`src/rtl/uart_frame_pkg.sv`:
```
// uart_frame_pkg: frame FSM states, default sync byte and checksum helper for the UART frame arbiter
package uart_frame_pkg;
  typedef enum logic [2:0] {IDLE, SYNC, ID, PAYLOAD, CSUM} frame_state_t;
  localparam logic [7:0] DEFAULT_SYNC_BYTE = 8'hA5;
  function automatic logic [7:0] xor8(input logic [7:0] acc, input logic [7:0] b);
    return acc ^ b;
  endfunction
endpackage

```
`src/rtl/rr_arbiter.sv`:
```
// rr_arbiter: rotating-priority grant whose search starts just after the previous winner
module rr_arbiter #(
  parameter int NUM_CH = 4,
  localparam int AW = $clog2(NUM_CH)
) (
  input  logic              clk,
  input  logic              rst,
  input  logic [NUM_CH-1:0] req,
  input  logic              advance,
  output logic [NUM_CH-1:0] grant,
  output logic [AW-1:0]     idx
);
  logic [AW-1:0] last_grant, cand;
  logic hit;
  always_ff @(posedge clk)
    if (rst) last_grant <= AW'(NUM_CH - 1);
    else if (advance && hit) last_grant <= idx;
  always_comb begin
    idx = '0;
    cand = '0;
    hit = 1'b0;
    for (int k = 1; k <= NUM_CH; k++) begin
      cand = AW'((int'(last_grant) + k) % NUM_CH);
      if (!hit && req[cand]) begin
        idx = cand;
        hit = 1'b1;
      end
    end
    grant = hit ? NUM_CH'(1) << idx : '0;
  end
endmodule

```
`src/rtl/uart_tx_frame_arbiter.sv`:
```
// uart_tx_frame_arbiter: round-robin framing (sync, id, payload, xor) of NUM_CH byte streams onto one UART transmitter
module uart_tx_frame_arbiter
  import uart_frame_pkg::*;
#(
  parameter int NUM_CH = 4,
  parameter int MAX_LEN = 16,
  parameter logic [7:0] SYNC_BYTE = DEFAULT_SYNC_BYTE,
  localparam int AW = $clog2(NUM_CH)
) (
  input  logic                   sample_clock,
  input  logic                   reset,
  input  logic [NUM_CH-1:0]      ch_valid,
  input  logic [NUM_CH-1:0][7:0] ch_data,
  input  logic [NUM_CH-1:0]      ch_last,
  output logic [NUM_CH-1:0]      ch_ready,
  output logic [7:0]             tx_data,
  output logic                   tx_valid,
  input  logic                   tx_ready,
  output logic                   busy,
  output logic [AW-1:0]          active_ch,
  output logic                   truncated
);
  frame_state_t state, nxt;
  logic [NUM_CH-1:0] grant;
  logic [AW-1:0] win;
  logic [7:0] csum, cnt;
  logic xfer, start, at_max, sel_last;
  rr_arbiter #(.NUM_CH(NUM_CH)) u_arb (
    .clk(sample_clock),
    .rst(reset),
    .req(ch_valid),
    .advance(state == IDLE),
    .grant(grant),
    .idx(win)
  );
  assign xfer = tx_valid && tx_ready;
  assign start = state == IDLE && |grant;
  assign at_max = cnt == 8'(MAX_LEN - 1);
  assign sel_last = ch_last[active_ch];
  always_ff @(posedge sample_clock)
    if (reset) begin
      state <= IDLE;
      active_ch <= '0;
      csum <= '0;
      cnt <= '0;
      truncated <= 1'b0;
    end else begin
      state <= nxt;
      truncated <= state == PAYLOAD && xfer && at_max && !sel_last;
      if (start) begin
        active_ch <= win;
        csum <= '0;
        cnt <= '0;
      end
      if ((state == ID || state == PAYLOAD) && xfer) csum <= xor8(csum, tx_data);
      if (state == PAYLOAD && xfer) cnt <= cnt + 8'd1;
    end
  always_comb begin
    nxt = state == IDLE ? (start ? SYNC : IDLE)
        : !xfer ? state
        : state == SYNC ? ID
        : state == ID ? PAYLOAD
        : state == PAYLOAD ? (sel_last || at_max ? CSUM : PAYLOAD)
        : IDLE;
  end
  always_comb begin
    tx_valid = state inside {SYNC, ID, CSUM} || (state == PAYLOAD && ch_valid[active_ch]);
    tx_data = state == SYNC ? SYNC_BYTE
            : state == ID ? 8'(active_ch)
            : state == PAYLOAD ? ch_data[active_ch]
            : state == CSUM ? csum
            : 8'h00;
    ch_ready = state == PAYLOAD && tx_ready ? NUM_CH'(1) << active_ch : '0;
    busy = state != IDLE;
  end
endmodule

```
`config.mk`:
```
export PLATFORM = asap7
export DESIGN_NAME = uart_tx_frame_arbiter
export DESIGN_NICKNAME = d
export VERILOG_FILES = /design/src/rtl/uart_frame_pkg.sv /design/src/rtl/rr_arbiter.sv /design/src/rtl/uart_tx_frame_arbiter.sv
export SDC_FILE = /design/constraint.sdc
export NUM_CORES = 1
export LEC_CHECK = 0
export ABC_AREA = 1
export BUFFER_PORTS_ARGS = -buffer_cell BUFx2_ASAP7_75t_R
export CORE_AREA = 3 3 11 11.2
export CORNER = TC
export CTS_CLUSTER_SIZE = 24
export DETAILED_ROUTE_END_ITERATION = 10
export DIE_AREA = 0 0 14 14.2
export HOLD_SLACK_MARGIN = 15.0
export PLACE_DENSITY = 0.88
export SYNTH_ARGS = -nofsm -noshare
export SYNTH_HDL_FRONTEND = slang
export SYNTH_SLANG_ARGS = --single-unit
```
`constraint.sdc`:
```
# times in ps, capacitances in fF
create_clock -name sample_clock -period 540 [get_ports sample_clock]
set_input_delay 0 -clock sample_clock [delete_from_list [all_inputs] [get_ports sample_clock]]
set_output_delay 0 -clock sample_clock [all_outputs]
set_load 1 [all_outputs]
```
==> results by group, run 1 <==
Status
  – Status: completed

Timing
  – RSZ-0062 raised after global routing: no
  – Final setup vio count: 0
  – Final period utilization: 0.8069
  – Setup TNS: 0 ps
  – Slew margin rel.: 0.4917
  – Final hold slack: 18.36 ps
  – Worst-Margin Slew: 162.7 ps
  – Fmax: 2295 MHz
  – Min Clock Period, post-route: 435.7 ps
  – Clock Skews: 4.433 ps
  – Final hold vios: 0
  – Fin. max-slew vios: 0

Drt
  – Total Wirelength: 846 um
  – Post-route ant nets: 0
  – Vias per cell: 6.353
  – DRT Pass-1 Iters: 4
  – Routed length per instance: 1.766 um
  – Drt drc: 0
  – DR vias: 3043
  – Drt first-iter violations: 47

Cells and area
  – Most common cell after layout, fill and taps aside: NAND2x1
  – Nets: 465
  – Antenna Cells: 0
  – Most frequent cells in the layout: 90 x NAND2x1, 73 x BUFx2, 53 x INVx1, 52 x AOI21x1, 36 x OAI21x1
  – Final Core Density: 0.7101
  – Area occupied by multi-input gates: 26.97 um^2
  – Share of layout cells above drive strength 1: 0.2304
  – Area delta synth->final: 16.38%
  – Sequential cell area: 6.998 um^2
  – # fillers: 360
  – Final Instance Count excl. Fillers: 479

Synthesis
  – Mean area per synthesized cell: 0.1059 um^2
  – Post-synth cell types: 24
  – Register area share after synthesis: 0.1845
  – Flops & latches, synth: 24
  – Cell taking the most area after synthesis: NAND2x1
  – Yosys warning count: 1
  – Synth area leaders: NAND2x1 21%, DFFHQNx1 18%, AOI21x1 16%
  – Mapped cell area: 37.92 um^2
  – Syn Nets: 401
  – Top-area cell type share of the netlist area: 0.2076
  – Cells after synthesis: 358

Die
  – I/O Pins: 60
  – Initial core utilization: 0.6101
  – Die width: 14 um
  – Core area: 62.15 um^2
  – Die ar.: 198.8 um^2
  – Row cnt: 29
  – Chip Height: 14.20 um

Flow run
  – Max_cap viols: 0

Global routing
  – M3 usage: 0.1005
  – M4 GRT Util: 0.01867
  – First-pass GRT wire length: 1365 um
  – Grt M2 use: 0.1128
  – Gr busiest metal: M2
  – All-layer global routing usage: 0.05213
  – Number of global-route vias before repair: 2880
  – Largest net degree at the start of global routing: 20
  – Total grt overflow: 0

Clock tree
  – CTS Buf Count: 3
  – CTS root buffer: BUFx2
  – Clk slew on worst S/H paths: 42 ps
  – H-tree levels: 1
  – Sink Count: 24
  – Worst skew pair latency: 50 ps
  – CTS tree: built
  – Clk buf depth: 2

Worst setup path
  – FF-to-FF End: cnt[7]
  – CP arrival: 471 ps
  – Critical path launch point type: register
  – CP required: 575 ps
  – CP Capture Type: register
  – FF-to-FF path depth: 9
  – Kind of critical path: reg2reg
  – Cell Chain, Critical Path: INVx1 -> NAND2x2 -> NOR2x1 -> OAI21x1 -> NAND2x2 -> NAND2x1 -> INVx1 -> OAI21x1 -> AOI21x1
  – Register-to-Register Setup Slack: 104 ps
  – CP Launch Point: state[1]
  – Cell at the slowest stage of the critical path: NOR2x1
  – Reg2reg start: state[1]
  – Crit path max fanout: 14
  – Largest stage delay on the critical path: 79 ps
  – CP endpoint: cnt[7]

Placed design
  – Buffers added on ports: 59
  – Post-detailed-placement half-perimeter wirelength: 707.1 um
  – Gpl congestion: 0.5640
  – Placed cells: 464

Worst hold path
  – Hold WC Path Type: in2reg

Power
  – LEAKAGE: 35.12 nW
  – Total power: 0.0003206 W
  – Pwr Density: 7265 mW/mm^2
  – Max rail drop VDD: 2.443 mV
[flip-flops by register name (all words and copies together), names as in the netlist]
register / count
active_ch: 2
cnt: 8
csum: 8
state: 3
truncated: 1
u_arb.last_grant: 2
[through the flow]
stage	setup WS [ps]	instance area, um^2
floorplan	236.7	37.92
global placement	122.5	43.00
detailed placement	113.4	43.00
CTS	107.1	44.13
global route	89.99	44.13
finish	104.3	44.13
[layout make-up]
class	instances	share of cell area
Sequential cell	24	0.1586
Multi-Input combinational cell	260	0.6112
Timing Repair Buffer	74	0.1236
Clock buffer	4	0.007598
Inverter	59	0.06079
Tap cell	58	0.03832
[per-layer routing]
metal	vias to the layer above	routed length, um
M1	1261	-
M2	1575	306
M3	168	375
M4	39	104
M5	0	59
M6	0	0
M7	-	0
[worst max-delay path: cells and delay by family, from the launching register on]
family	cells	cell delay, ps
AO/OA/AOI/OAI	3	83
buffers and inverters	2	88
AND/OR/NAND/NOR	4	171
flip-flops	1	75
[cell families (layout without fill, tap and decap cells)]
group                     after synthesis  after routing  synth area share
and+or+nand+nor                       156            156            0.3987
DFF                                    24             24            0.1845
buffers and inverters                  74            137            0.1042
AOI/OAI and AO/OA                     103            103            0.3083
xor gates and xnor gates                1              1          0.004229
[repair_timing]
item | 4_1_cts | 5_1_grt
hold buffers | 11 | 0
endpoints found under the hold margin | 20 | 0
gates resized for setup | 0 | 0
setup buffers | 0 | 0
[Yosys cell counts, drive strengths merged]
cell type,n
AND5,1
AND4,2
NAND3,14
NAND2,92
XOR2,1
INV,59
DFFHQN,24
AOI22,1
AOI21,52
NOR2,32
BUF,15
OA21,4
AND3,9
NOR3,1
AO21,10
OR4,1
AND2,4
OAI21,36
[report_power, final]
part           switching, W  internal, W  total [W]  leakage [nW]
sequential        0.0000115    0.0000625  0.0000740          5.29
combinational      0.000144    0.0000767   0.000221          29.5
clock             0.0000163   0.00000914  0.0000254         0.341
[worst min-delay path by stage]
stage	from	endpoint	slack (ps)	cells past startpoint
after floorplan	tx_ready	ch_ready[0]	14	1
after global placement	tx_ready	state[0]	47	4
after detailed placement	tx_ready	state[2]	49	4
after CTS	ch_data[12]	csum[4]	18	7
after global routing	ch_data[12]	csum[4]	17	7
final	ch_data[22]	csum[6]	18	7
(Power assumes the default switching activity.)
==> run 2, diff against run 1 <==
Settings changed: CORE_AREA 3 3 11 11.2 to 3 3 11.8 12, DIE_AREA 0 0 14 14.2 to 0 0 14.8 15, PLACE_DENSITY 0.88 to 0.78.
Clock period 540 ps to 390 ps, I/O delays scaled along.
==> results by group, run 2 (synthesis gave the netlist of run 1 again) <==
Die
  – Row cnt: 32 (+10%)
  – Core area: 75.58 um^2 (+22%)
  – Chip Height: 15 um (+5.6%)
  – I/O Pins: 60 (unchanged)
  – Die width: 14.80 um (+5.7%)
  – Initial core utilization: 0.5017 (-0.1084)
  – Die ar.: 222.0 um^2 (+12%)

Power
  – Clock power share: 0.074 (-0.005)
  – Pwr Density: 9988 mW/mm^2 (+37%)
  – Seq pwr share: 0.227 (-0.004)
  – Pint: 0.0002031 W (+37%)
  – Max rail drop VDD: 2.468 mV (+1.0%)
  – Switch share: 0.5433 (+0.006011)
  – Total power: 0.0004448 W (+39%)
  – P_sw: 0.0002416 W (+40%)
  – LEAKAGE: 35.60 nW (+1.4%)
  – Combinational share of power: 0.698 (+0.008)

Timing
  – Final hold vios: 0 (unchanged)
  – Final hold slack: 13.85 ps (-4.503 ps)
  – Clock Skews: 7.401 ps (+2.967 ps)
  – RSZ-0062 raised after global routing: no
  – Setup TNS: 0 ps (unchanged)
  – Min Clock Period, post-route: 366.4 ps (-69.37 ps)
  – Final setup vio count: 0 (unchanged)
  – Final period utilization: 0.9394 (+0.1325)
  – Fin. max-slew vios: 0 (unchanged)
  – Worst-Margin Slew: 112.7 ps (-49.99 ps)
  – Fmax: 2729 MHz (+19%)
  – Slew margin rel.: 0.6479 (+0.1562)

Clock tree
  – Worst skew pair latency: 54 ps (+4 ps)
  – CTS root buffer: BUFx2
  – CTS tree: built
  – Sink Count: 24 (unchanged)
  – Resize count post-CTS: 0 (unchanged)
  – CTS Buf Count: 3 (unchanged)
  – Clk slew on worst S/H paths: 48 ps (+6 ps)
  – CTS hold repair buffers: 11 (unchanged)
  – H-tree levels: 1 (unchanged)
  – Post CTS Setup Buffer Count: 0 (unchanged)
  – Clk buf depth: 2 (unchanged)

Cells and area
  – Nets: 468 (+0.65%)
  – Area delta synth->final: 17.42%
  – Share of layout cells above drive strength 1: 0.2358 (+0.005445)
  – Most common cell after layout, fill and taps aside: NAND2x1
  – Biggest regs: cnt (8), csum (8), state (3)
  – Design area: 44.53 um^2 (+0.89%)
  – Final Instance Count excl. Fillers: 488 (+1.9%)
  – Antenna Cells: 0 (unchanged)
  – Most frequent cells in the layout: 90 x NAND2x1, 73 x BUFx2, 53 x INVx1, 52 x AOI21x1, 36 x OAI21x1
  – # fillers: 452 (+26%)

Worst setup path
  – Reg2reg start: state[2]
  – Register-to-Register Setup Slack: 24 ps (-81 ps)
  – Largest stage delay on the critical path: 73 ps (-6 ps)
  – Crit path max fanout: 10 (-4)
  – Most used cell, CP: INVx1
  – FF-to-FF End: cnt[7]
  – CP Capture Type: register
  – Cell Chain, Critical Path: INVx1 -> AND3x1 -> NOR3x2 -> NAND2x2 -> NAND2x1 -> INVx1 -> OAI21x1 -> AOI21x1
  – CP required: 427 ps (-148 ps)
  – Critical path launch point type: register
  – Kind of critical path: reg2reg
  – Cell at the slowest stage of the critical path: DFFHQNx1
  – FF-to-FF path depth: 8 (-1)
  – CP arrival: 404 ps (-67 ps)

Worst hold path
  – Hold path cells: 7 (unchanged)
  – Hold WC Path Type: in2reg
  – Hold EP: u_arb.last_grant[1]
  – Hold_sp: ch_valid[2]

Drt
  – Routed length per instance: 1.777 um (+0.59%)
  – Drt first-iter violations: 37 (-21%)
  – DR vias: 3040 (-0.099%)
  – Total Wirelength: 867 um (+2.5%)
  – WL M3: 397 um (+5.9%)
  – Wl on M2: 323 um (+5.6%)
  – DRT Pass-1 Iters: 4 (unchanged)
  – M4 WL post-DR: 77 um (-26%)
  – Post-route ant nets: 0 (unchanged)
  – Drt drc: 0 (unchanged)
  – Vias per cell: 6.230 (-1.9%)

Placed design
  – Placed cells: 473 (+1.9%)
  – DP Area: 43.43 um^2 (+1.0%)
  – Post-detailed-placement half-perimeter wirelength: 732.9 um (+3.6%)
  – Buffers added on ports: 59 (unchanged)
  – Gpl congestion: 0.5529 (-2.0%)

Global routing
  – Largest net degree at the start of global routing: 17 (-15%)
  – Total grt overflow: 0 (unchanged)
  – First-pass GRT wire length: 1393 um (+2.1%)
  – Number of global-route vias before repair: 3016 (+4.7%)
  – All-layer global routing usage: 0.04765 (-0.004475)

Status
  – Status: completed

Flow run
  – Max_cap viols: 0 (unchanged)
[run 2: changes by cell type in the layout (fill, tap and decap cells not counted)]
cell,delta
BUFx3,+3
INVx3,+1
BUFx4f,-1
[run 2: worst max path at each step]
stage | from | depth (start not counted) | endpoint
after floorplan | state[2] | 9 | csum[3]
after global placement | state[2] | 8 | cnt[7]
after detailed placement | state[2] | 8 | cnt[7]
after CTS | state[2] | 8 | cnt[7]
after global routing | state[2] | 8 | cnt[7]
final | state[2] | 8 | cnt[7]
[run 2: layer usage]
metal | global-route usage | part of all wire
M2 | 0.09955 | 0.37
M3 | 0.09110 | 0.46
M4 | 0.01527 | 0.089
M5 | 0.02602 | 0.080
M6 | 0 | 0
M7 | 0 | 0
[run 2: area by class of cell]
| cell class | instances | area, um^2 | area share |
|---|---|---|---|
| multi-input cells | 260 | 26.97 | 0.6058 |
| flip-flops and latches | 24 | 6.998 | 0.1572 |
| repair buffers | 77 | 5.715 | 0.1284 |
| inverters | 59 | 2.683 | 0.06025 |
| well taps | 64 | 1.866 | 0.04191 |
| clock buffers | 3 | 0.2187 | 0.004912 |
| clock inverters | 1 | 0.07290 | 0.001637 |
[run 2: critical path: cells and delay by family, from the launching register on]
family          cells  cell delay, ps
buf+inv             2              84
compound gates      2              38
simple gates        4             156
flops               1              73
[run 2: metrics by stage]
stage | util | setup slack, ps
3_5_place_dp | 0.5747 | 29.03
5_1_grt | 0.5891 | 3.736
2_1_floorplan | - | 86.67
6_report | 0.5891 | 23.63
4_1_cts | 0.5891 | 20.54
3_3_place_gp | 0.5747 | 36.07
[run 2: power groups by stage]
stage	Sequential [W]	Combinational [W]	Clock [W]
after CTS	0.000101	0.000314	0.0000334
final	0.000101	0.000311	0.0000331
after floorplan	0.0000956	0.000270	0
after global routing	0.000102	0.000329	0.0000353
after global placement	0.000105	0.000304	0
after detailed placement	0.000105	0.000308	0
